The PDK used here is IHP SG13G2 with a modified .lib file: the timing, capacitance and power values were changed, while the .lef, .gds and wire RC files are unchanged. All results below are for the modified .lib, and differ from what the original PDK gives.

$ cat config.mk
export PLATFORM = ihp-sg13g2
export DESIGN_NAME = tl_rx_cpl_tag_tracker_flat
export DESIGN_NICKNAME = d
export VERILOG_FILES = /design/src/rtl/tl_rx_cpl_tag_tracker_if.sv /design/src/rtl/tl_rx_cpl_tag_tracker.sv /design/src/flat_wrapper.sv
export SDC_FILE = /design/constraint.sdc
export NUM_CORES = 1
export LEC_CHECK = 0
export BUFFER_PORTS_ARGS = -buffer_cell sg13g2_buf_1
export CAP_MARGIN = 10
export CORE_MARGIN = 20
export CORE_UTILIZATION = 40
export CTS_CLUSTER_DIAMETER = 100
export DETAILED_ROUTE_END_ITERATION = 10
export GPL_ROUTABILITY_DRIVEN = 0
export GPL_TIMING_DRIVEN = 1
export LIB_FILES = /design/modified/sg13g2_stdcell_typ_1p20V_25C.lib
export PLACE_DENSITY = 0.59
export SETUP_SLACK_MARGIN = 0.4
export SLEW_MARGIN = 20
export SYNTH_ARGS = -nofsm -noshare
export SYNTH_HDL_FRONTEND = slang
export SYNTH_SLANG_ARGS = --single-unit
export TNS_END_PERCENT = 20
$ cat constraint.sdc
create_clock -name clk -period 1.74 [get_ports clk]
set_input_delay 0.261 -clock clk [delete_from_list [all_inputs] [get_ports clk]]
set_output_delay 0.261 -clock clk [all_outputs]
set_load 0.005 [all_outputs]
$ cat src/rtl/tl_rx_cpl_tag_tracker_if.sv
// Bundle of request-issue, completion-receive and error-report signals for the
// completion tag tracker; the tracker connects through the slave modport.
interface tl_rx_cpl_tag_tracker_if #(
  parameter int REQUESTER_ID_WIDTH = 16,
  parameter int TAG_WIDTH          = 10,
  parameter int NUM_TAGS           = 32
);
  logic [REQUESTER_ID_WIDTH-1:0]    cfg_req_id;
  logic                             uc_en;
  logic                             tx_np_valid;
  logic [TAG_WIDTH-1:0]             tx_np_tag;
  logic                             rx_cpl_valid;
  logic [2:0]                       rx_typ;
  logic [REQUESTER_ID_WIDTH-1:0]    rx_req_id;
  logic [TAG_WIDTH-1:0]             rx_req_tag;
  logic                             rx_cpl_last;
  logic                             uc_error;
  logic [TAG_WIDTH-1:0]             uc_error_tag;
  logic                             tx_alloc_err;
  logic [$clog2(NUM_TAGS+1)-1:0]    outstanding_cnt;
  logic                             cto_error;
  logic [TAG_WIDTH-1:0]             cto_tag;

  modport master (
    output cfg_req_id, uc_en, tx_np_valid, tx_np_tag, rx_cpl_valid, rx_typ,
           rx_req_id, rx_req_tag, rx_cpl_last,
    input  uc_error, uc_error_tag, tx_alloc_err, outstanding_cnt, cto_error, cto_tag
  );

  modport slave (
    input  cfg_req_id, uc_en, tx_np_valid, tx_np_tag, rx_cpl_valid, rx_typ,
           rx_req_id, rx_req_tag, rx_cpl_last,
    output uc_error, uc_error_tag, tx_alloc_err, outstanding_cnt, cto_error, cto_tag
  );
endinterface

$ cat src/rtl/tl_rx_cpl_tag_tracker.sv
// Non-posted tag busy tracking with unexpected-completion detection.
// Optional completion timeout per tag when TL_RX_CPL_TIMEOUT_EN is defined.
module tl_rx_cpl_tag_tracker #(
  parameter int REQUESTER_ID_WIDTH = 16,
  parameter int TAG_WIDTH          = 10,
  parameter int NUM_TAGS           = 32,
  parameter int TIMEOUT_CYCLES     = 1024
) (
  input logic                    clk,
  input logic                    rst,
  tl_rx_cpl_tag_tracker_if.slave bus
);
  localparam int         CNT_W   = $clog2(NUM_TAGS + 1);
  localparam logic [2:0] TYP_CPL = 3'b010;

  logic [NUM_TAGS-1:0]  busy_q, busy_d;
  logic                 uc_error_q, uc_error_d;
  logic [TAG_WIDTH-1:0] uc_error_tag_q, uc_error_tag_d;
  logic                 tx_alloc_err_q, tx_alloc_err_d;
  logic [NUM_TAGS-1:0]  alloc_oh, cpl_oh, alloc_set, cpl_clr, expired, to_oh;
  logic                 alloc_ok, cpl_qual, cpl_exp;

  function automatic logic [CNT_W-1:0] popcount(input logic [NUM_TAGS-1:0] v);
    logic [CNT_W-1:0] c;
    c = '0;
    for (int i = 0; i < NUM_TAGS; i++) c = c + CNT_W'(v[i]);
    return c;
  endfunction

  function automatic logic [TAG_WIDTH-1:0] encode(input logic [NUM_TAGS-1:0] oh);
    logic [TAG_WIDTH-1:0] t;
    t = '0;
    for (int i = 0; i < NUM_TAGS; i++) if (oh[i]) t = TAG_WIDTH'(i);
    return t;
  endfunction

  // Out-of-range tags decode to an all-zero one-hot, so range checks fall out of the OR.
  always_comb begin
    alloc_oh = '0;
    cpl_oh   = '0;
    for (int i = 0; i < NUM_TAGS; i++) begin
      alloc_oh[i] = (bus.tx_np_tag == TAG_WIDTH'(i));
      cpl_oh[i]   = (bus.rx_req_tag == TAG_WIDTH'(i));
    end
  end

  always_comb begin
    alloc_ok       = bus.tx_np_valid && (|(alloc_oh & ~busy_q));
    alloc_set      = alloc_ok ? alloc_oh : '0;
    tx_alloc_err_d = bus.tx_np_valid && !alloc_ok;
    cpl_qual       = bus.rx_cpl_valid && (bus.rx_typ == TYP_CPL);
    cpl_exp        = cpl_qual && (bus.rx_req_id == bus.cfg_req_id) &&
                     (|(cpl_oh & busy_q & ~expired));
    cpl_clr        = (cpl_exp && bus.rx_cpl_last) ? cpl_oh : '0;
    uc_error_d     = cpl_qual && !cpl_exp && bus.uc_en;
    uc_error_tag_d = uc_error_d ? bus.rx_req_tag : uc_error_tag_q;
    // Isolate the lowest expired tag for release this cycle.
    to_oh          = expired & (~expired + NUM_TAGS'(1));
    busy_d         = (busy_q | alloc_set) & ~cpl_clr & ~to_oh;
  end

  always_ff @(posedge clk) begin
    if (rst) begin
      busy_q         <= '0;
      uc_error_q     <= 1'b0;
      uc_error_tag_q <= '0;
      tx_alloc_err_q <= 1'b0;
    end else begin
      busy_q         <= busy_d;
      uc_error_q     <= uc_error_d;
      uc_error_tag_q <= uc_error_tag_d;
      tx_alloc_err_q <= tx_alloc_err_d;
    end
  end

  assign bus.uc_error        = uc_error_q;
  assign bus.uc_error_tag    = uc_error_tag_q;
  assign bus.tx_alloc_err    = tx_alloc_err_q;
  assign bus.outstanding_cnt = popcount(busy_q);

`ifdef TL_RX_CPL_TIMEOUT_EN
  localparam int AGE_W = $clog2(TIMEOUT_CYCLES + 1);

  logic [AGE_W-1:0]     age_q [NUM_TAGS];
  logic [AGE_W-1:0]     age_d [NUM_TAGS];
  logic                 cto_error_q, cto_error_d;
  logic [TAG_WIDTH-1:0] cto_tag_q, cto_tag_d;

  // Age saturates at TIMEOUT_CYCLES; released tags keep a stale age until reallocated.
  always_comb begin
    for (int i = 0; i < NUM_TAGS; i++) begin
      age_d[i]   = age_q[i];
      expired[i] = busy_q[i] && (age_q[i] == AGE_W'(TIMEOUT_CYCLES));
      if (alloc_set[i])
        age_d[i] = '0;
      else if (busy_q[i] && (age_q[i] != AGE_W'(TIMEOUT_CYCLES)))
        age_d[i] = age_q[i] + AGE_W'(1);
    end
    cto_error_d = |expired;
    cto_tag_d   = cto_error_d ? encode(to_oh) : cto_tag_q;
  end

  always_ff @(posedge clk) begin
    if (rst) begin
      for (int i = 0; i < NUM_TAGS; i++) age_q[i] <= '0;
      cto_error_q <= 1'b0;
      cto_tag_q   <= '0;
    end else begin
      for (int i = 0; i < NUM_TAGS; i++) age_q[i] <= age_d[i];
      cto_error_q <= cto_error_d;
      cto_tag_q   <= cto_tag_d;
    end
  end

  assign bus.cto_error = cto_error_q;
  assign bus.cto_tag   = cto_tag_q;
`else
  logic unused_timeout_cfg;

  assign expired            = '0;
  assign unused_timeout_cfg = ^TIMEOUT_CYCLES;
  assign bus.cto_error      = 1'b0;
  assign bus.cto_tag        = '0;
`endif
endmodule

$ cat src/flat_wrapper.sv
// flat-port wrapper written by rule: the top's interface ports become plain ports
module tl_rx_cpl_tag_tracker_flat 
#(
  parameter int REQUESTER_ID_WIDTH = 16,
  parameter int TAG_WIDTH          = 10,
  parameter int NUM_TAGS           = 32,
  parameter int TIMEOUT_CYCLES     = 1024
)
  (clk, rst, bus_cfg_req_id, bus_uc_en, bus_tx_np_valid, bus_tx_np_tag, bus_rx_cpl_valid, bus_rx_typ, bus_rx_req_id, bus_rx_req_tag, bus_rx_cpl_last, bus_uc_error, bus_uc_error_tag, bus_tx_alloc_err, bus_outstanding_cnt, bus_cto_error, bus_cto_tag);
  tl_rx_cpl_tag_tracker_if #(.REQUESTER_ID_WIDTH(REQUESTER_ID_WIDTH), .TAG_WIDTH(TAG_WIDTH), .NUM_TAGS(NUM_TAGS)) bus_i ();
  input logic clk;
  input logic rst;
  input wire logic [$bits(bus_i.cfg_req_id)-1:0] bus_cfg_req_id;
  input wire logic [$bits(bus_i.uc_en)-1:0] bus_uc_en;
  input wire logic [$bits(bus_i.tx_np_valid)-1:0] bus_tx_np_valid;
  input wire logic [$bits(bus_i.tx_np_tag)-1:0] bus_tx_np_tag;
  input wire logic [$bits(bus_i.rx_cpl_valid)-1:0] bus_rx_cpl_valid;
  input wire logic [$bits(bus_i.rx_typ)-1:0] bus_rx_typ;
  input wire logic [$bits(bus_i.rx_req_id)-1:0] bus_rx_req_id;
  input wire logic [$bits(bus_i.rx_req_tag)-1:0] bus_rx_req_tag;
  input wire logic [$bits(bus_i.rx_cpl_last)-1:0] bus_rx_cpl_last;
  output wire logic [$bits(bus_i.uc_error)-1:0] bus_uc_error;
  output wire logic [$bits(bus_i.uc_error_tag)-1:0] bus_uc_error_tag;
  output wire logic [$bits(bus_i.tx_alloc_err)-1:0] bus_tx_alloc_err;
  output wire logic [$bits(bus_i.outstanding_cnt)-1:0] bus_outstanding_cnt;
  output wire logic [$bits(bus_i.cto_error)-1:0] bus_cto_error;
  output wire logic [$bits(bus_i.cto_tag)-1:0] bus_cto_tag;
  assign bus_i.cfg_req_id = bus_cfg_req_id;
  assign bus_i.uc_en = bus_uc_en;
  assign bus_i.tx_np_valid = bus_tx_np_valid;
  assign bus_i.tx_np_tag = bus_tx_np_tag;
  assign bus_i.rx_cpl_valid = bus_rx_cpl_valid;
  assign bus_i.rx_typ = bus_rx_typ;
  assign bus_i.rx_req_id = bus_rx_req_id;
  assign bus_i.rx_req_tag = bus_rx_req_tag;
  assign bus_i.rx_cpl_last = bus_rx_cpl_last;
  assign bus_uc_error = bus_i.uc_error;
  assign bus_uc_error_tag = bus_i.uc_error_tag;
  assign bus_tx_alloc_err = bus_i.tx_alloc_err;
  assign bus_outstanding_cnt = bus_i.outstanding_cnt;
  assign bus_cto_error = bus_i.cto_error;
  assign bus_cto_tag = bus_i.cto_tag;
  tl_rx_cpl_tag_tracker #(.REQUESTER_ID_WIDTH(REQUESTER_ID_WIDTH), .TAG_WIDTH(TAG_WIDTH), .NUM_TAGS(NUM_TAGS), .TIMEOUT_CYCLES(TIMEOUT_CYCLES)) u_core (.clk(clk), .rst(rst), .bus(bus_i));
endmodule
$ cat ihp-sg13g2_excerpts/config.mk
# Some lines of ihp-sg13g2/config.mk
# The design's config.mk overrides what is set with ?=.
export DONT_USE_CELLS += \
sg13g2_lgcp_1 \
sg13g2_sighold \
sg13g2_slgcp_1 \
sg13g2_dfrbp_2
export MIN_ROUTING_LAYER    ?= Metal2
export MAX_ROUTING_LAYER    ?= Metal5
$ cat ihp-sg13g2_excerpts/tech.lef
# Some lines of ihp-sg13g2/lef/sg13g2_tech.lef
LAYER Metal2
  TYPE ROUTING ;
  DIRECTION VERTICAL ;
  PITCH 0.48 ;
  WIDTH 0.20 ;
END Metal2
LAYER Metal3
  TYPE ROUTING ;
  DIRECTION HORIZONTAL ;
  PITCH 0.42 ;
  WIDTH 0.20 ;
END Metal3
LAYER Metal4
  TYPE ROUTING ;
  DIRECTION VERTICAL ;
  PITCH 0.48 ;
  WIDTH 0.20 ;
END Metal4
LAYER Metal5
  TYPE ROUTING ;
  DIRECTION HORIZONTAL ;
  PITCH 0.42 ;
  WIDTH 0.20 ;
END Metal5
# Some lines of ihp-sg13g2/lef/sg13g2_stdcell.lef
SITE CoreSite
  CLASS CORE ;
  SIZE 0.48 BY 3.78 ;
END CoreSite
$ cat ihp-sg13g2_excerpts/setRC.tcl
# Some lines of ihp-sg13g2/setRC.tcl
# kohm/um and pF/um, for estimates until the routed wires are extracted.
set_layer_rc -layer Metal2 -resistance 2.53519E-03 -capacitance 1.69121E-04
set_layer_rc -layer Metal3 -resistance 1.54329E-03 -capacitance 1.82832E-04
set_layer_rc -layer Metal4 -resistance 6.31424E-04 -capacitance 1.66454E-04
set_layer_rc -layer Metal5 -resistance 6.84051E-04 -capacitance 8.57431E-05
set_wire_rc -signal -resistance 2.07259E-03 -capacitance 1.73072E-04
set_wire_rc -clock -resistance 2.48603E-03 -capacitance 1.44812E-04
$ cat ihp-sg13g2_excerpts/modified/cells.lib
/* modified .lib: these are not the original PDK's values */
/* An excerpt, not the whole library; the values are the modified ones that the flow read. It holds,
   for a selection of cell families, the type with the most total area after synthesis of run 1.
   Some cells of the worst setup path after layout of run 1 are included. Delay tables are given for
   some arcs of that path, cut to the rows and columns near its slews and loads. Of an arc's
   conditions, only those that set its delay on the path are kept. The other tables are samples, cut
   to their first index points. Everything else is left out. */
/* /design/modified/sg13g2_stdcell_typ_1p20V_25C.lib (modified) */
library (sg13g2_stdcell_typ_1p20V_25C) {
  delay_model : table_lookup;
  capacitive_load_unit (1,pf);
  leakage_power_unit : "1pW";
  time_unit : "1ns";
  voltage_unit : "1V";
  nom_voltage : 1.2;
  power_lut_template (POWER_7x7ds1) {
    variable_1 : input_transition_time;
    variable_2 : total_output_net_capacitance;
  }
  lu_table_template (TIMING_DELAY_7x7ds1) {
    variable_1 : input_net_transition;
    variable_2 : total_output_net_capacitance;
  }
  power_lut_template (passive_POWER_7x1ds1) {
    variable_1 : input_transition_time;
  }
  cell (sg13g2_a21o_1) {
    area : 12.7008;
    pin (X) {
      direction : "output";
      function : "((A1*A2)+B1)";
      timing () {
        related_pin : "A1";
        timing_sense : positive_unate;
        timing_type : combinational;
        when : "!B1";
        cell_fall (TIMING_DELAY_7x7ds1) {
          index_1 ("0.0186, 0.0966");
          index_2 ("0.001, 0.0234");
          values ( \
            "0.0635016, 0.107412", \
            "0.0841207, 0.128499" \
          );
        }
      }
    }
    pin (A1) {
      direction : "input";
      capacitance : 0.00233712;
    }
    pin (A2) {
      direction : "input";
      capacitance : 0.00241431;
    }
    pin (B1) {
      direction : "input";
      capacitance : 0.0022632;
    }
  }
  cell (sg13g2_a21oi_1) {
    area : 9.072;
    cell_leakage_power : 113.332;
    pin (Y) {
      direction : "output";
      function : "!((A1*A2)+B1)";
      internal_power () {
        related_pin : "B1";
        rise_power (POWER_7x7ds1) {
          index_1 ("0.0186, 0.0966, 0.174");
          index_2 ("0.001, 0.0234");
          values ( \
            "0.00246935, 0.00296204", \
            "0.0024039, 0.00268801", \
            "0.00257347, 0.00260372" \
          );
        }
      }
    }
    pin (A1) {
      direction : "input";
      capacitance : 0.00259197;
    }
    pin (A2) {
      direction : "input";
      capacitance : 0.00262256;
    }
    pin (B1) {
      direction : "input";
      capacitance : 0.00247533;
    }
  }
  cell (sg13g2_and2_1) {
    area : 9.072;
    cell_leakage_power : 133.482;
    pin (X) {
      direction : "output";
      function : "(A*B)";
      timing () {
        related_pin : "A";
        timing_sense : positive_unate;
        timing_type : combinational;
        cell_rise (TIMING_DELAY_7x7ds1) {
          index_1 ("0.0186, 0.0966, 0.174");
          index_2 ("0.001, 0.0234");
          values ( \
            "0.0351377, 0.0715935", \
            "0.0521982, 0.0891699", \
            "0.0633938, 0.100803" \
          );
        }
      }
    }
    pin (A) {
      direction : "input";
      capacitance : 0.00254256;
    }
    pin (B) {
      direction : "input";
      capacitance : 0.00253612;
    }
  }
  cell (sg13g2_buf_1) {
    area : 7.2576;
    cell_leakage_power : 166.579;
    pin (X) {
      direction : "output";
      function : "A";
      timing () {
        related_pin : "A";
        timing_sense : positive_unate;
        timing_type : combinational;
        cell_fall (TIMING_DELAY_7x7ds1) {
          index_1 ("0.0186, 0.0966");
          index_2 ("0.001, 0.0234");
          values ( \
            "0.0274031, 0.0561033", \
            "0.0444503, 0.0739107" \
          );
        }
      }
    }
    pin (A) {
      direction : "input";
      capacitance : 0.00196915;
    }
  }
  cell (sg13g2_dfrbpq_1) {
    area : 48.9888;
    cell_leakage_power : 525.831;
    pin (Q) {
      direction : "output";
      function : "IQ";
      timing () {
        related_pin : "CLK";
        timing_sense : non_unate;
        timing_type : rising_edge;
        cell_rise (TIMING_DELAY_7x7ds1) {
          index_1 ("0.0186, 0.0966");
          index_2 ("0.001, 0.0234");
          values ( \
            "0.0875347, 0.124071", \
            "0.108574, 0.145433" \
          );
        }
      }
    }
    pin (CLK) {
      direction : "input";
      capacitance : 0.00307434;
      internal_power () {
        rise_power (passive_POWER_7x1ds1) {
          index_1 ("0.0186, 0.0966");
          values ( \
            "0.010384, 0.0100209" \
          );
        }
      }
    }
    pin (D) {
      direction : "input";
      capacitance : 0.00157578;
    }
    pin (RESET_B) {
      direction : "input";
      capacitance : 0.00564619;
    }
    ff (IQ,IQN) {
      clear : "RESET_B'";
      clocked_on : "CLK";
      next_state : "D";
    }
  }
  cell (sg13g2_inv_1) {
    area : 5.4432;
    cell_leakage_power : 73.7137;
    pin (Y) {
      direction : "output";
      function : "!(A)";
      timing () {
        related_pin : "A";
        timing_sense : negative_unate;
        timing_type : combinational;
        cell_rise (TIMING_DELAY_7x7ds1) {
          index_1 ("0.0186, 0.0966, 0.174");
          index_2 ("0.001, 0.0234");
          values ( \
            "0.0108993, 0.0449954", \
            "0.0211117, 0.0675109", \
            "0.0262134, 0.0853459" \
          );
        }
      }
    }
    pin (A) {
      direction : "input";
      capacitance : 0.00295347;
    }
  }
  cell (sg13g2_mux2_1) {
    area : 18.144;
    cell_leakage_power : 443.41;
    pin (X) {
      direction : "output";
      function : "(!S*A0)+(S*A1)";
      timing () {
        related_pin : "A0";
        timing_sense : positive_unate;
        timing_type : combinational;
        cell_rise (TIMING_DELAY_7x7ds1) {
          index_1 ("0.0186, 0.0966");
          index_2 ("0.001, 0.0234, 0.039");
          values ( \
            "0.0489904, 0.092782, 0.120308", \
            "0.0710123, 0.11501, 0.142596" \
          );
        }
      }
    }
    pin (A0) {
      direction : "input";
      capacitance : 0.00236347;
    }
    pin (A1) {
      direction : "input";
      capacitance : 0.00245192;
    }
    pin (S) {
      direction : "input";
      capacitance : 0.00429276;
    }
  }
  cell (sg13g2_nand2_1) {
    area : 7.2576;
    cell_leakage_power : 90.1826;
    pin (Y) {
      direction : "output";
      function : "!(A*B)";
      timing () {
        related_pin : "A";
        timing_sense : negative_unate;
        timing_type : combinational;
        cell_rise (TIMING_DELAY_7x7ds1) {
          index_1 ("0.0186, 0.0966");
          index_2 ("0.001, 0.0234");
          values ( \
            "0.0184016, 0.0703568", \
            "0.0354015, 0.104906" \
          );
        }
      }
    }
    pin (A) {
      direction : "input";
      capacitance : 0.00256848;
    }
    pin (B) {
      direction : "input";
      capacitance : 0.00265053;
    }
  }
  cell (sg13g2_nor2_1) {
    area : 7.2576;
    cell_leakage_power : 128.531;
    pin (Y) {
      direction : "output";
      function : "!(A+B)";
    }
    pin (A) {
      direction : "input";
      capacitance : 0.00246295;
    }
    pin (B) {
      direction : "input";
      capacitance : 0.00236444;
    }
  }
  cell (sg13g2_nor4_2) {
    area : 21.7728;
    pin (Y) {
      direction : "output";
      function : "!(A+B+C+D)";
      timing () {
        related_pin : "C";
        timing_sense : negative_unate;
        timing_type : combinational;
        cell_rise (TIMING_DELAY_7x7ds1) {
          index_1 ("0.0186, 0.0966");
          index_2 ("0.001, 0.0468");
          values ( \
            "0.0503193, 0.201578", \
            "0.0633408, 0.215946" \
          );
        }
      }
    }
    pin (A) {
      direction : "input";
      capacitance : 0.00466469;
    }
    pin (B) {
      direction : "input";
      capacitance : 0.0046309;
    }
    pin (C) {
      direction : "input";
      capacitance : 0.00459437;
    }
    pin (D) {
      direction : "input";
      capacitance : 0.00448252;
    }
  }
  cell (sg13g2_o21ai_1) {
    area : 9.072;
    cell_leakage_power : 243.149;
    pin (Y) {
      direction : "output";
      function : "!((A1+A2)*B1)";
      timing () {
        related_pin : "A1";
        timing_sense : negative_unate;
        timing_type : combinational;
        cell_rise (TIMING_DELAY_7x7ds1) {
          index_1 ("0.0186, 0.0966");
          index_2 ("0.001, 0.0234, 0.039");
          values ( \
            "0.0367628, 0.122995, 0.182041", \
            "0.0524416, 0.140818, 0.20002" \
          );
        }
      }
    }
    pin (A1) {
      direction : "input";
      capacitance : 0.0034727;
    }
    pin (A2) {
      direction : "input";
      capacitance : 0.00344082;
    }
    pin (B1) {
      direction : "input";
      capacitance : 0.00330592;
    }
  }
  cell (sg13g2_or2_1) {
    area : 9.072;
    cell_leakage_power : 203.364;
    pin (X) {
      direction : "output";
      function : "(A+B)";
    }
    pin (A) {
      direction : "input";
      capacitance : 0.00224656;
    }
    pin (B) {
      direction : "input";
      capacitance : 0.00209038;
    }
  }
  cell (sg13g2_or3_1) {
    area : 12.7008;
    pin (X) {
      direction : "output";
      function : "(A+B+C)";
      timing () {
        related_pin : "B";
        timing_sense : positive_unate;
        timing_type : combinational;
        cell_fall (TIMING_DELAY_7x7ds1) {
          index_1 ("0.0186, 0.0966");
          index_2 ("0.001, 0.0234, 0.039");
          values ( \
            "0.121702, 0.192939, 0.228886", \
            "0.148458, 0.219951, 0.256285" \
          );
        }
      }
    }
    pin (A) {
      direction : "input";
      capacitance : 0.00236075;
    }
    pin (B) {
      direction : "input";
      capacitance : 0.00230014;
    }
    pin (C) {
      direction : "input";
      capacitance : 0.0021868;
    }
  }
  cell (sg13g2_tiehi) {
    area : 7.2576;
    cell_leakage_power : 74.3246;
    pin (L_HI) {
      direction : "output";
      function : "1";
    }
  }
  cell (sg13g2_xnor2_1) {
    area : 14.5152;
    cell_leakage_power : 340.842;
    pin (Y) {
      direction : "output";
      function : "!(A^B)";
      timing () {
        related_pin : "A";
        timing_sense : positive_unate;
        timing_type : combinational;
        when : "B";
        cell_rise (TIMING_DELAY_7x7ds1) {
          index_1 ("0.0186, 0.0966");
          index_2 ("0.001, 0.0234");
          values ( \
            "0.0568813, 0.109904", \
            "0.0810498, 0.134841" \
          );
        }
      }
      internal_power () {
        related_pin : "B";
        rise_power (POWER_7x7ds1) {
          index_1 ("0.0186, 0.0966");
          index_2 ("0.001, 0.0234, 0.039");
          values ( \
            "0.00652282, 0.00649571, 0.00634773", \
            "0.00624633, 0.0063756, 0.00634418" \
          );
        }
      }
    }
    pin (A) {
      direction : "input";
      capacitance : 0.00579044;
    }
    pin (B) {
      direction : "input";
      capacitance : 0.00524096;
    }
  }
}
# results with the modified .lib
Cells and area after synthesis of run 1, for the excerpt's cell types:

Instances and area
* dfrbpq_1: number 44, total area 2155.5 µm²
* xnor2_1: number 53, total area 769.3 µm²
* a21oi_1: number 75, total area 680.4 µm²
* buf_1: number 62, total area 450.0 µm²
* nand2_1: number 51, total area 370.1 µm²
* nor2_1: number 50, total area 362.9 µm²
* o21ai_1: number 37, total area 335.7 µm²
* mux2_1: number 16, total area 290.3 µm²
* and2_1: number 29, total area 263.1 µm²
* or2_1: number 24, total area 217.7 µm²
* a21o_1: number 7, total area 88.9 µm²
* inv_1: number 15, total area 81.6 µm²
* or3_1: number 5, total area 63.5 µm²
* nor4_2: number 1, total area 21.8 µm²
* tiehi: number 1, total area 7.3 µm²
* other types (17): number 158, total area 1735.8 µm²
* total: number 628, total area 7893.8 µm²

Slew, load and delay along the final worst setup path of run 1:

Loads are pin plus wire capacitance. Wire resistance can move a delay away from a plain table lookup.

* path type: register to output
* clock arrival at the launching flip-flop: 0.0815 ns

Arc by arc
* dfrbpq_1: arc CLK -> Q, edge in and out rise -> rise, wire delay to the input 0.0000 ns, input slew 0.0141 ns, output load 0.0089 pF, cell delay 0.0991 ns, arrival at the output 0.1806 ns
* xnor2_1: arc A -> Y, edge in and out rise -> rise, wire delay to the input 0.0000 ns, input slew 0.0256 ns, output load 0.0064 pF, cell delay 0.0718 ns, arrival at the output 0.2524 ns
* xnor2_1: arc B -> Y, edge in and out rise -> rise, wire delay to the input 0.0001 ns, input slew 0.0630 ns, output load 0.0063 pF, cell delay 0.0798 ns, arrival at the output 0.3323 ns
* buf_2: arc A -> X, edge in and out rise -> rise, wire delay to the input 0.0000 ns, input slew 0.0662 ns, output load 0.0171 pF, cell delay 0.0540 ns, arrival at the output 0.3863 ns
* nor4_2: arc D -> Y, edge in and out rise -> fall, wire delay to the input 0.0001 ns, input slew 0.0241 ns, output load 0.0053 pF, cell delay 0.0167 ns, arrival at the output 0.4031 ns
* or4_1: arc A -> X, edge in and out fall -> fall, wire delay to the input 0.0000 ns, input slew 0.0213 ns, output load 0.0073 pF, cell delay 0.2012 ns, arrival at the output 0.6043 ns
* nor4_2: arc C -> Y, edge in and out fall -> rise, wire delay to the input 0.0001 ns, input slew 0.0512 ns, output load 0.0097 pF, cell delay 0.0846 ns, arrival at the output 0.6890 ns
* xor2_1: arc A -> X, edge in and out rise -> rise, wire delay to the input 0.0001 ns, input slew 0.0774 ns, output load 0.0113 pF, cell delay 0.1254 ns, arrival at the output 0.8144 ns
* xnor2_1: arc B -> Y, edge in and out rise -> rise, wire delay to the input 0.0001 ns, input slew 0.0927 ns, output load 0.0100 pF, cell delay 0.1016 ns, arrival at the output 0.9162 ns
* xnor2_1: arc B -> Y, edge in and out rise -> rise, wire delay to the input 0.0001 ns, input slew 0.0903 ns, output load 0.0030 pF, cell delay 0.0811 ns, arrival at the output 0.9974 ns
* buf_2: arc A -> X, edge in and out rise -> rise, wire delay to the input 0.0000 ns, input slew 0.0516 ns, output load 0.0118 pF, cell delay 0.0459 ns, arrival at the output 1.0433 ns
* xnor2_1: arc B -> Y, edge in and out rise -> rise, wire delay to the input 0.0002 ns, input slew 0.0186 ns, output load 0.0032 pF, cell delay 0.0582 ns, arrival at the output 1.1018 ns
* buf_2: arc A -> X, edge in and out rise -> rise, wire delay to the input 0.0000 ns, input slew 0.0494 ns, output load 0.0143 pF, cell delay 0.0474 ns, arrival at the output 1.1492 ns
* a22oi_1: arc A2 -> Y, edge in and out rise -> fall, wire delay to the input 0.0001 ns, input slew 0.0210 ns, output load 0.0036 pF, cell delay 0.0415 ns, arrival at the output 1.1909 ns
* or3_1: arc B -> X, edge in and out fall -> fall, wire delay to the input 0.0000 ns, input slew 0.0344 ns, output load 0.0084 pF, cell delay 0.1507 ns, arrival at the output 1.3416 ns
* a21o_1: arc A1 -> X, edge in and out fall -> fall, wire delay to the input 0.0001 ns, input slew 0.0465 ns, output load 0.0067 pF, cell delay 0.0821 ns, arrival at the output 1.4238 ns
* buf_1: arc A -> X, edge in and out fall -> fall, wire delay to the input 0.0000 ns, input slew 0.0255 ns, output load 0.0066 pF, cell delay 0.0360 ns, arrival at the output 1.4599 ns
* xnor2_1: arc A -> Y, edge in and out fall -> fall, wire delay to the input 0.0001 ns, input slew 0.0154 ns, output load 0.0034 pF, cell delay 0.0624 ns, arrival at the output 1.5223 ns
* buf_2: arc A -> X, edge in and out fall -> fall, wire delay to the input 0.0000 ns, input slew 0.0324 ns, output load 0.0110 pF, cell delay 0.0420 ns, arrival at the output 1.5644 ns

* data arrival time: 1.5646 ns
* data required time: 1.4790 ns
* setup slack: -0.0856 ns

# results with the modified .lib
==> results of run 1 <==
[worst paths after layout]
check                        startpoint                          to  slack, ps  cells past startpoint
max                   u_core.busy_q[26]      bus_outstanding_cnt[3]        -90                     18
min          u_core.bus.uc_error_tag[2]  u_core.bus.uc_error_tag[2]        170                      2
max reg2reg           u_core.busy_q[23]            u_core.busy_q[4]        610                     15
min reg2reg  u_core.bus.uc_error_tag[2]  u_core.bus.uc_error_tag[2]        170                      2
[routing by layer]
layer,track usage,up-vias,part of all wire
Metal2,0.204,2204,0.51
Metal4,0.00439,0,0.043
Metal3,0.129,162,0.44
Metal1,-,2454,-
Metal5,0,-,0
[cell type report]
type / instances / area share
multi-input combinational: 499 / 0.550
sequential: 44 / 0.228
timing repair buffer: 176 / 0.142
inverter: 15 / 0.00884
tie: 55 / 0.0423
clock buffer: 13 / 0.0286
[registers in the layout, indices dropped and copies added (netlist names)]
name / flops
u_core.bus.tx_alloc_err: 1
u_core.busy_q: 32
u_core.bus.uc_error_tag: 10
u_core.bus.uc_error: 1
[cell families after synthesis]
kind of cell,after synthesis,synth area share
AOI/OAI and AO/OA,150,0.190
xor gates and xnor gates,70,0.129
buffers and inverters,83,0.0768
DFF,44,0.273
muxes,16,0.0368
other,2,0.00184
and+or+nand+nor,263,0.293
[cell usage in the layout, fill, tap and decap left out, types with 3 or more instances in the layout]
master / n
buf_1: 151
a21oi_1: 74
xnor2_1: 53
nand2_1: 47
nor2_1: 45
dfrbpq_1: 44
tiehi: 44
o21ai_1: 37
and2_1: 29
or2_1: 24
nor3_1: 24
buf_2: 23
nor2b_1: 19
nand2b_1: 18
xor2_1: 17
a22oi_1: 16
mux2_1: 16
a221oi_1: 15
inv_1: 14
nand3_1: 11
tielo: 11
buf_8: 10
nor4_1: 7
a21o_1: 7
or3_1: 5
nand4_1: 5
nor2_2: 5
buf_4: 5
nand3b_1: 4
nand2_2: 4
and4_1: 3
or4_1: 3
and3_1: 3
nor2b_2: 3
[worst max-delay path, cell delays in order (launching register included)]
cell and delay (ps):
dfrbpq_1 100, xnor2_1 70, xnor2_1 80, buf_2 50, nor4_2 20, or4_1 200, nor4_2 80, xor2_1 130
xnor2_1 100, xnor2_1 80, buf_2 50, xnor2_1 60, buf_2 50, a22oi_1 40, or3_1 150, a21o_1 80
buf_1 40, xnor2_1 60, buf_2 40
[power groups by stage]
stage | sequential [mW] | combinational (mW) | clock, mW
2_1_floorplan | 1.31 | 0.132 | 0
3_3_place_gp | 1.31 | 0.197 | 0
3_5_place_dp | 1.31 | 0.200 | 0
4_1_cts | 1.30 | 0.201 | 0.680
5_1_grt | 1.30 | 0.235 | 0.715
6_report | 1.30 | 0.212 | 0.666
[repair_timing]
item                                    in CTS  in global routing
gates resized for setup                      5                 27
endpoints found under the hold margin        0                  0
pin swaps                                    5                 22
setup buffers                                5                 20
hold buffers                                 0                  0
endpoints found under the setup margin       8                 41
==> impl_metrics.py, run 1 <==
metrics = {
    "power_and_ir_drop": {
        "cellPowerDensity_mw_per_mm2": 231,
        "combPwrFrac": 0.097,
        "clockPowerShare": 0.306,
        "p_sw_frac": 0.185,
        "leakage_nw": 818,
        "vdd_ir_drop_max_v": 0.00636,
        "p_seq_frac": 0.597,
        "intPower_mw": 1.77,
        "switching_power_mw": 0.403,
        "power_mw": 2.18,
    },
    "synthesis": {
        "synth_area_per_cell_sq_um": 12.6,
        "synthFlopType": "dfrbpq_1",
        "synth_most_common_cell": "a21oi_1",
        "synth.cells.most_frequent": "a21oi_1 (75), buf_1 (62), xnor2_1 (53)",
        "synth.largest_area_cell": "dfrbpq_1",
        "ys_ff_latch": 44,
        "synthDominantCellAreaShare": 0.273,
        "synthCells": 628,
        "ys_seq_area_frac": 0.273,
        "synth_area_leaders": "dfrbpq_1 (27%), xnor2_1 (9.7%), a21oi_1 (8.6%), buf_1 (5.7%), nand2_1 (4.7%)",
        "synth_warnings": 1,
        "synth_area_sq_mm": 0.00789,
        "ys_types": 32,
    },
    "layout": {
        "final_nets": 861,
        "stdcell_area_sq_mm": 0.00944,
        "antennaDiodeCount": 0,
        "drive_above_1_share": 0.0698,
        "final_core_util": 0.495,
        "n_fill_cell": 1208,
        "seq_area_sq_mm": 0.00216,
        "multiInputGateArea_sq_mm": 0.00519,
        "areaGrowthSynthToFinish_pct": 19.6,
        "final_cells": 802,
    },
    "global_routing": {
        "grt_max_degree": 9,
        "track_usage": 0.0821,
        "grt_pass1_vias": 4644,
        "antenna_found_initial": 0,
        "grt_pass1_wl_microns": 31100,
        "grt.overflow.total": 0,
    },
    "timing": {
        "tns_ps": -240,
        "finalHoldViolCount": 0,
        "finalCritPeriodShare": 1.05,
        "worst_clock_skew_ps": 1.75,
        "setup_ws_ps": -85.6,
        "final_max_slew_viol_count": 0,
        "min_period_ps": 1830,
        "fmax_mhz": 548,
        "holdWs_ps": 170,
        "slew_headroom": 0.919,
        "tightest_slew_ps": 202,
        "drv_fanout": 0,
        "finalSetupViolCount": 4,
        "grt_setup_unrepaired": "yes",
    },
    "drt": {
        "routed_via_density": 6.01,
        "first_pass_iters": 4,
        "wl_metal4_microns": 882,
        "num_vias": 4820,
        "wl_metal2_microns": 10500,
        "drt_iter0_drc": 299,
        "metal3_length_microns": 9040,
        "postRouteAntennaNets": 0,
        "wl_per_cell_microns": 25.4,
        "wl_microns": 20400,
        "drc": 0,
    },
    "placed_design": {
        "dp_hpwl_microns": 16700,
        "dpl-instance-area_sq_mm": 0.00885,
        "io_buffers": 78,
        "dp_cells": 764,
        "pre_cts_ws_ps": -100,
    },
    "floorplan": {
        "die_w_microns": 180,
        "taps": 0,
        "initial_utilization": 0.414,
        "fp-row-count": 36,
        "core_sq_mm": 0.0191,
        "die_y_microns": 180,
        "num_io_pins": 90,
        "die_area_sq_mm": 0.0326,
    },
    "clock_tree": {
        "cts.htree.levels": 3,
        "clock_latency_ps": 80,
        "cts_inserted_buffers": 9,
        "numClockSinks": 44,
        "cts_tree": "done",
        "clockRootBuffer": "buf_8",
        "clock_path_buffers": 2,
        "cts.clk_slew.worst_paths_ps": 10,
    },
    "worst_setup_path": {
        "crit_required_ps": 1480,
        "crit_type": "reg -> out",
        "cp_max_fo": 4,
        "worst_ep_arrival_time_ps": 1560,
        "crit_path_start_kind": "flip-flop",
        "cp-end-kind": "output port",
    },
    "status": {
        "violations": "setup timing",
        "status": "complete, but fails checks",
    },
    "run": {
        "max_cap_viol_count": 0,
    },
    "worst_hold_path": {
        "worstHoldPathType": "reg -> reg",
    },
}
Power figures use the tool's default switching activity.
==> run 2: changes to the inputs <==
--- a/config.mk
+++ b/config.mk
@@ -5,13 +5,13 @@
 export SDC_FILE = /design/constraint.sdc
 export NUM_CORES = 1
 export LEC_CHECK = 0
+export ABC_AREA = 1
 export BUFFER_PORTS_ARGS = -buffer_cell sg13g2_buf_1
 export CAP_MARGIN = 10
 export CORE_MARGIN = 20
 export CORE_UTILIZATION = 40
 export CTS_CLUSTER_DIAMETER = 100
 export DETAILED_ROUTE_END_ITERATION = 10
-export GPL_ROUTABILITY_DRIVEN = 0
 export GPL_TIMING_DRIVEN = 1
 export LIB_FILES = /design/modified/sg13g2_stdcell_typ_1p20V_25C.lib
 export PLACE_DENSITY = 0.59
# results with the modified .lib
==> impl_metrics.py, run 2 <==
metrics = {
    "power_and_ir_drop": {
        "combPwrFrac": 0.067,
        "p_sw_frac": 0.179,
        "intPower_mw": 1.74,
        "vdd_ir_drop_max_v": 0.00240,
        "leakage_nw": 812,
        "switching_power_mw": 0.379,
        "cellPowerDensity_mw_per_mm2": 225,
        "clockPowerShare": 0.319,
        "p_seq_frac": 0.614,
    },
    "clock_tree": {
        "cts.htree.levels": 3,
        "clock_latency_ps": 80,
        "numClockSinks": 44,
        "cts_hold_buf": 0,
        "clockRootBuffer": "buf_8",
        "cts_tree": "done",
        "cts_inserted_buffers": 9,
        "clock_path_buffers": 2,
        "cts.clk_slew.worst_paths_ps": 20,
    },
    "placed_design": {
        "io_buffers": 78,
        "dpl-instance-area_sq_mm": 0.00888,
        "dp_hpwl_microns": 17400,
        "gp_congestion": 0.580,
    },
    "worst_setup_path": {
        "crit_path_start_kind": "flip-flop",
        "path_delay_family": "simple AND/OR/NAND/NOR gates",
        "crit_type": "reg -> out",
        "cp_max_fo": 4,
        "crit_cells": 28,
        "worst_ep_arrival_time_ps": 1320,
        "cp-end-kind": "output port",
        "reg2reg_depth": 12,
        "cp.buffers_inverters": 5,
        "cp_slowest_cell": "dfrbpq_2",
        "crit_required_ps": 1480,
        "crit_path_frequent_cell": "nor2_2",
        "critPathMaxStageDelay_ps": 120,
    },
    "synthesis": {
        "synthFlopType": "dfrbpq_1",
        "synth_area_per_cell_sq_um": 10.9,
        "synth_warnings": 1,
        "synth.largest_area_cell": "dfrbpq_1",
        "ys_types": 30,
        "synth_area_leaders": "dfrbpq_1 (27%), nor2_1 (15%), nor3_1 (13%), inv_1 (8.7%), nor2_2 (4.5%)",
        "synthMuxAreaShare": 0,
        "ys_seq_area_frac": 0.271,
        "synth-simple-area-share": 0.486,
        "synth.cells.most_frequent": "nor2_1 (163), inv_1 (128), nor3_1 (115)",
        "synth-compound-area-share": 0.0845,
        "synth_area_sq_mm": 0.00797,
        "ys_ff_latch": 44,
        "synthCells": 734,
        "synth-xor-area-share": 0.0383,
        "synthDominantCellAreaShare": 0.271,
        "synth_most_common_cell": "nor2_1",
        "synth_comb_area_leader": "simple AND/OR/NAND/NOR gates",
    },
    "layout": {
        "final_cell_mix": "nor2_1 (151), inv_1 (128), buf_1 (116), nor3_1 (108), nor2_2 (45)",
        "final_nets": 951,
        "areaGrowthSynthToFinish_pct": 18.2,
        "antennaDiodeCount": 0,
        "drive_above_1_share": 0.123,
        "largest-register": "u_core.busy_q",
        "largest_reg_flops": 32,
        "n_fill_cell": 1240,
        "layout_commonest_cell": "nor2_1",
        "stdcell_area_sq_mm": 0.00941,
    },
    "drt": {
        "routed_via_density": 5.61,
        "num_vias": 5003,
        "wl_microns": 20200,
        "wl_per_cell_microns": 22.7,
        "postRouteAntennaNets": 0,
        "drc": 0,
        "first_pass_iters": 5,
        "drt_iter0_drc": 375,
    },
    "run": {
        "max_cap_viol_count": 0,
    },
    "floorplan": {
        "taps": 0,
        "die_area_sq_mm": 0.0328,
        "die_y_microns": 181,
        "fp-row-count": 36,
        "die_w_microns": 181,
        "initial_utilization": 0.416,
        "core_sq_mm": 0.0191,
        "num_io_pins": 90,
    },
    "timing": {
        "drv_fanout": 0,
        "grt_setup_unrepaired": "yes",
        "tns_ps": 0,
        "tightest_slew_ps": 161,
        "finalCritPeriodShare": 0.908,
        "finalHoldViolCount": 0,
        "fmax_mhz": 633,
        "finalSetupViolCount": 0,
        "worst_clock_skew_ps": 3.45,
        "min_period_ps": 1580,
        "final_max_slew_viol_count": 0,
        "slew_headroom": 0.936,
    },
    "global_routing": {
        "grt_pass1_wl_microns": 31600,
        "grt_pass1_vias": 4892,
        "grt_max_degree": 9,
        "antenna_found_initial": 0,
        "track_usage": 0.0826,
        "grt.overflow.total": 0,
    },
    "worst_hold_path": {
        "hold_depth": 2,
        "worstHoldPathType": "reg -> reg",
    },
    "status": {
        "status": "completed",
    },
}
==> run 2: changes by cell type after synthesis, moves of 34 or more <==
cell     previous run  this run
xnor2_1            53        10
a21oi_1            75        36
inv_1              15       128
nor3_1             26       115
buf_1              62        28
nor2_1             50       163
==> run 2: routing by layer <==
layer,GRT usage,routed length (microns)
Metal3,0.124,8510
Metal4,0.00341,1310
Metal2,0.214,10400
Metal5,0,20
==> run 2: per-stage QoR <==
stage	instances	setup slack [ps]	hold WS [ps]	power, mW	utilization
after floorplan	787	437	144	1.39	-
after CTS	888	198	155	2.13	0.487
after global routing	892	31.8	162	2.20	0.492
after global placement	860	256	154	1.44	0.464
final	892	161	153	2.12	0.492
after detailed placement	860	197	152	1.45	0.464
==> run 2: worst paths after layout <==
path / startpoint / end / slack [ps]
setup / recovery: u_core.busy_q[2] / bus_outstanding_cnt[4] / 160
hold / removal: u_core.busy_q[5] / u_core.busy_q[5] / 150
setup reg to reg: u_core.busy_q[30] / u_core.busy_q[13] / 810
hold reg to reg: u_core.busy_q[5] / u_core.busy_q[5] / 150
==> run 2: worst min-delay path: cells and delay by family, from the launching register on <==
family | cells | cell delay, ps
DFF | 1 | 90
and+or+nand+nor | 1 | 10
AOI/OAI and AO/OA | 1 | 30
==> run 2: cells by family after synthesis <==
family	Yosys count
AOI/OAI and AO/OA	69
xor gates and xnor gates	21
buffers and inverters	162
DFF	44
other	2
and+or+nand+nor	436
==> run 2: area by class of cell <==
type / count / area, sq um / area share
Sequential cell: 44 / 2170 / 0.231
Tie cell: 55 / 399 / 0.0424
Inverter: 134 / 744 / 0.0790
Timing Repair Buffer: 120 / 878 / 0.0933
Clock buffer: 13 / 270 / 0.0287
Multi-Input combinational cell: 526 / 4950 / 0.526
==> run 2: what timing repair did <==
item,in CTS,in global routing
resized for setup,20,10
setup endpoints to repair,6,7
pin swaps,14,13
setup buffers,15,4
==> run 2: power by group through the flow <==
| stage | clock [mW] | combinational, mW | sequential (mW) |
|---|---|---|---|
| 2_1_floorplan | 0 | 0.0810 | 1.31 |
| 3_3_place_gp | 0 | 0.134 | 1.31 |
| 3_5_place_dp | 0 | 0.138 | 1.31 |
| 4_1_cts | 0.694 | 0.138 | 1.30 |
| 5_1_grt | 0.736 | 0.162 | 1.30 |
| 6_report | 0.677 | 0.142 | 1.30 |
==> run 3: changes to the inputs <==
--- a/config.mk
+++ b/config.mk
@@ -5,15 +5,16 @@
 export SDC_FILE = /design/constraint.sdc
 export NUM_CORES = 1
 export LEC_CHECK = 0
-export ABC_AREA = 1
 export BUFFER_PORTS_ARGS = -buffer_cell sg13g2_buf_1
 export CAP_MARGIN = 10
 export CORE_MARGIN = 20
 export CORE_UTILIZATION = 40
+export CTS_BUF_LIST = sg13g2_buf_4
 export CTS_CLUSTER_DIAMETER = 100
 export DETAILED_ROUTE_END_ITERATION = 10
 export GPL_TIMING_DRIVEN = 1
 export LIB_FILES = /design/modified/sg13g2_stdcell_typ_1p20V_25C.lib
+export MAX_ROUTING_LAYER = Metal4
 export PLACE_DENSITY = 0.59
 export SETUP_SLACK_MARGIN = 0.4
 export SLEW_MARGIN = 20
# results with the modified .lib
==> impl_metrics.py, run 3 (same netlist as run 1, synthesis figures left out) <==
metrics = {
    "status": {
        "status": "complete, but fails checks",
        "violations": "setup timing",
    },
    "clock_tree": {
        "clock_latency_ps": 110,
        "cts.htree.levels": 3,
        "clockRootBuffer": "buf_4",
        "cts.clk_slew.worst_paths_ps": 30,
        "cts_hold_buf": 0,
        "numClockSinks": 44,
        "cts_tree": "done",
        "clock_path_buffers": 2,
        "cts_inserted_buffers": 9,
    },
    "layout": {
        "final_core_util": 0.489,
        "final_nets": 861,
        "largest-register": "u_core.busy_q",
        "final_cell_mix": "buf_1 (153), a21oi_1 (74), xnor2_1 (53), nand2_1 (48), nor2_1 (48)",
        "drive_above_1_share": 0.0574,
        "stdcell_area_sq_mm": 0.00933,
        "areaGrowthSynthToFinish_pct": 18.2,
        "largest_reg_flops": 32,
        "layout_commonest_cell": "buf_1",
        "antennaDiodeCount": 0,
    },
    "timing": {
        "final_max_slew_viol_count": 0,
        "tns_ps": -399,
        "holdWs_ps": 171,
        "setup_ws_ps": -128,
        "drv_fanout": 0,
        "min_period_ps": 1870,
        "finalHoldViolCount": 0,
        "tightest_slew_ps": 204,
        "finalSetupViolCount": 4,
        "finalCritPeriodShare": 1.07,
        "slew_headroom": 0.919,
        "worst_clock_skew_ps": 4.01,
        "grt_setup_unrepaired": "yes",
        "fmax_mhz": 535,
    },
    "power_and_ir_drop": {
        "p_seq_frac": 0.654,
        "clockPowerShare": 0.241,
        "p_sw_frac": 0.187,
        "combPwrFrac": 0.105,
        "switching_power_mw": 0.371,
        "cellPowerDensity_mw_per_mm2": 212,
        "intPower_mw": 1.61,
        "leakage_nw": 821,
        "vdd_ir_drop_max_v": 0.00302,
    },
    "floorplan": {
        "initial_utilization": 0.414,
        "core_sq_mm": 0.0191,
        "die_w_microns": 180,
        "die_area_sq_mm": 0.0326,
        "die_y_microns": 180,
        "num_io_pins": 90,
        "fp-row-count": 36,
        "taps": 0,
    },
    "drt": {
        "postRouteAntennaNets": 0,
        "wl_per_cell_microns": 25.3,
        "first_pass_iters": 4,
        "wl_microns": 20300,
        "num_vias": 4822,
        "drt_iter0_drc": 251,
        "drc": 0,
        "routed_via_density": 6.01,
    },
    "placed_design": {
        "dp_hpwl_microns": 16700,
        "pre_cts_ws_ps": -100,
        "gp_congestion": 0.758,
        "dpl-instance-area_sq_mm": 0.00885,
        "io_buffers": 78,
    },
    "global_routing": {
        "grt.overflow.total": 0,
        "antenna_found_initial": 0,
        "grt_max_degree": 9,
        "grt_pass1_wl_microns": 31100,
        "grt_pass1_vias": 4676,
        "track_usage": 0.114,
    },
    "worst_setup_path": {
        "cp-end-kind": "output port",
        "crit_required_ps": 1480,
        "cp_max_fo": 5,
        "crit_path_start_kind": "flip-flop",
        "crit_type": "reg -> out",
        "worst_ep_arrival_time_ps": 1610,
    },
    "worst_hold_path": {
        "worstHoldPathType": "reg -> reg",
    },
    "run": {
        "max_cap_viol_count": 0,
    },
}
[run 3: cell types whose count changed in the layout (fill, tap and decap cells not counted), sizes merged, moves of 27 or more]
cell and change:
a21oi +38, inv -119, nor3 -103, buf +56
nand2 +27, xnor2 +43, nor2 -146
[run 3: cell type report]
type                       count  area (sq um)
clock buffer                  13           189
fill                        1216          9750
inverter                      15          81.6
multi-input combinational    499          5160
sequential                    44          2160
tie                           55           399
timing repair buffer         176          1340
[run 3: worst paths after layout]
check	from	to	slack (ps)	cells after the start
worst max register to register	u_core.busy_q[23]	u_core.busy_q[21]	600	15
worst max-delay path	u_core.busy_q[8]	bus_outstanding_cnt[3]	-130	18
worst min-delay path	u_core.bus.uc_error_tag[2]	u_core.bus.uc_error_tag[2]	170	2
worst min register to register	u_core.bus.uc_error_tag[2]	u_core.bus.uc_error_tag[2]	170	2
[run 3: stage by stage]
step	std cells	power, mW
3_5_place_dp	764	1.51
3_3_place_gp	764	1.50
4_1_cts	782	1.99
5_1_grt	802	2.06
6_report	802	1.98
2_1_floorplan	681	1.44
[run 3: worst max-delay path, stage by stage (launching register included)]
cell,delay (ps)
dfrbpq_1,130
xnor2_1,110
xnor2_1,110
xnor2_1,90
buf_2,50
xnor2_1,70
buf_1,60
xnor2_1,70
buf_2,50
a221oi_1,90
nand4_1,120
xnor2_1,90
buf_2,40
a221oi_1,80
or3_1,100
a21o_1,80
buf_1,40
xnor2_1,60
buf_2,50
[run 3: timing repair]
| item | 4_1_cts | 5_1_grt |
|---|---|---|
| pin swaps | 5 | 22 |
| gates resized for setup | 4 | 18 |
| setup buffers | 5 | 20 |
| endpoints found under the setup margin | 6 | 34 |
[run 3: power groups by stage]
stage | clock network, mW | logic, mW | registers, mW
3_5_place_dp | 0 | 0.200 | 1.31
4_1_cts | 0.492 | 0.201 | 1.30
5_1_grt | 0.529 | 0.232 | 1.30
3_3_place_gp | 0 | 0.197 | 1.31
6_report | 0.476 | 0.208 | 1.30
2_1_floorplan | 0 | 0.132 | 1.31
[run 3: layer usage]
metal	wire [microns]	vias up	part of all wire	global-route usage
Metal5	0	-	0	-
Metal4	1070	0	0.053	0.00576
Metal3	8990	188	0.44	0.128
Metal2	10200	2179	0.50	0.203
Metal1	-	2455	-	-
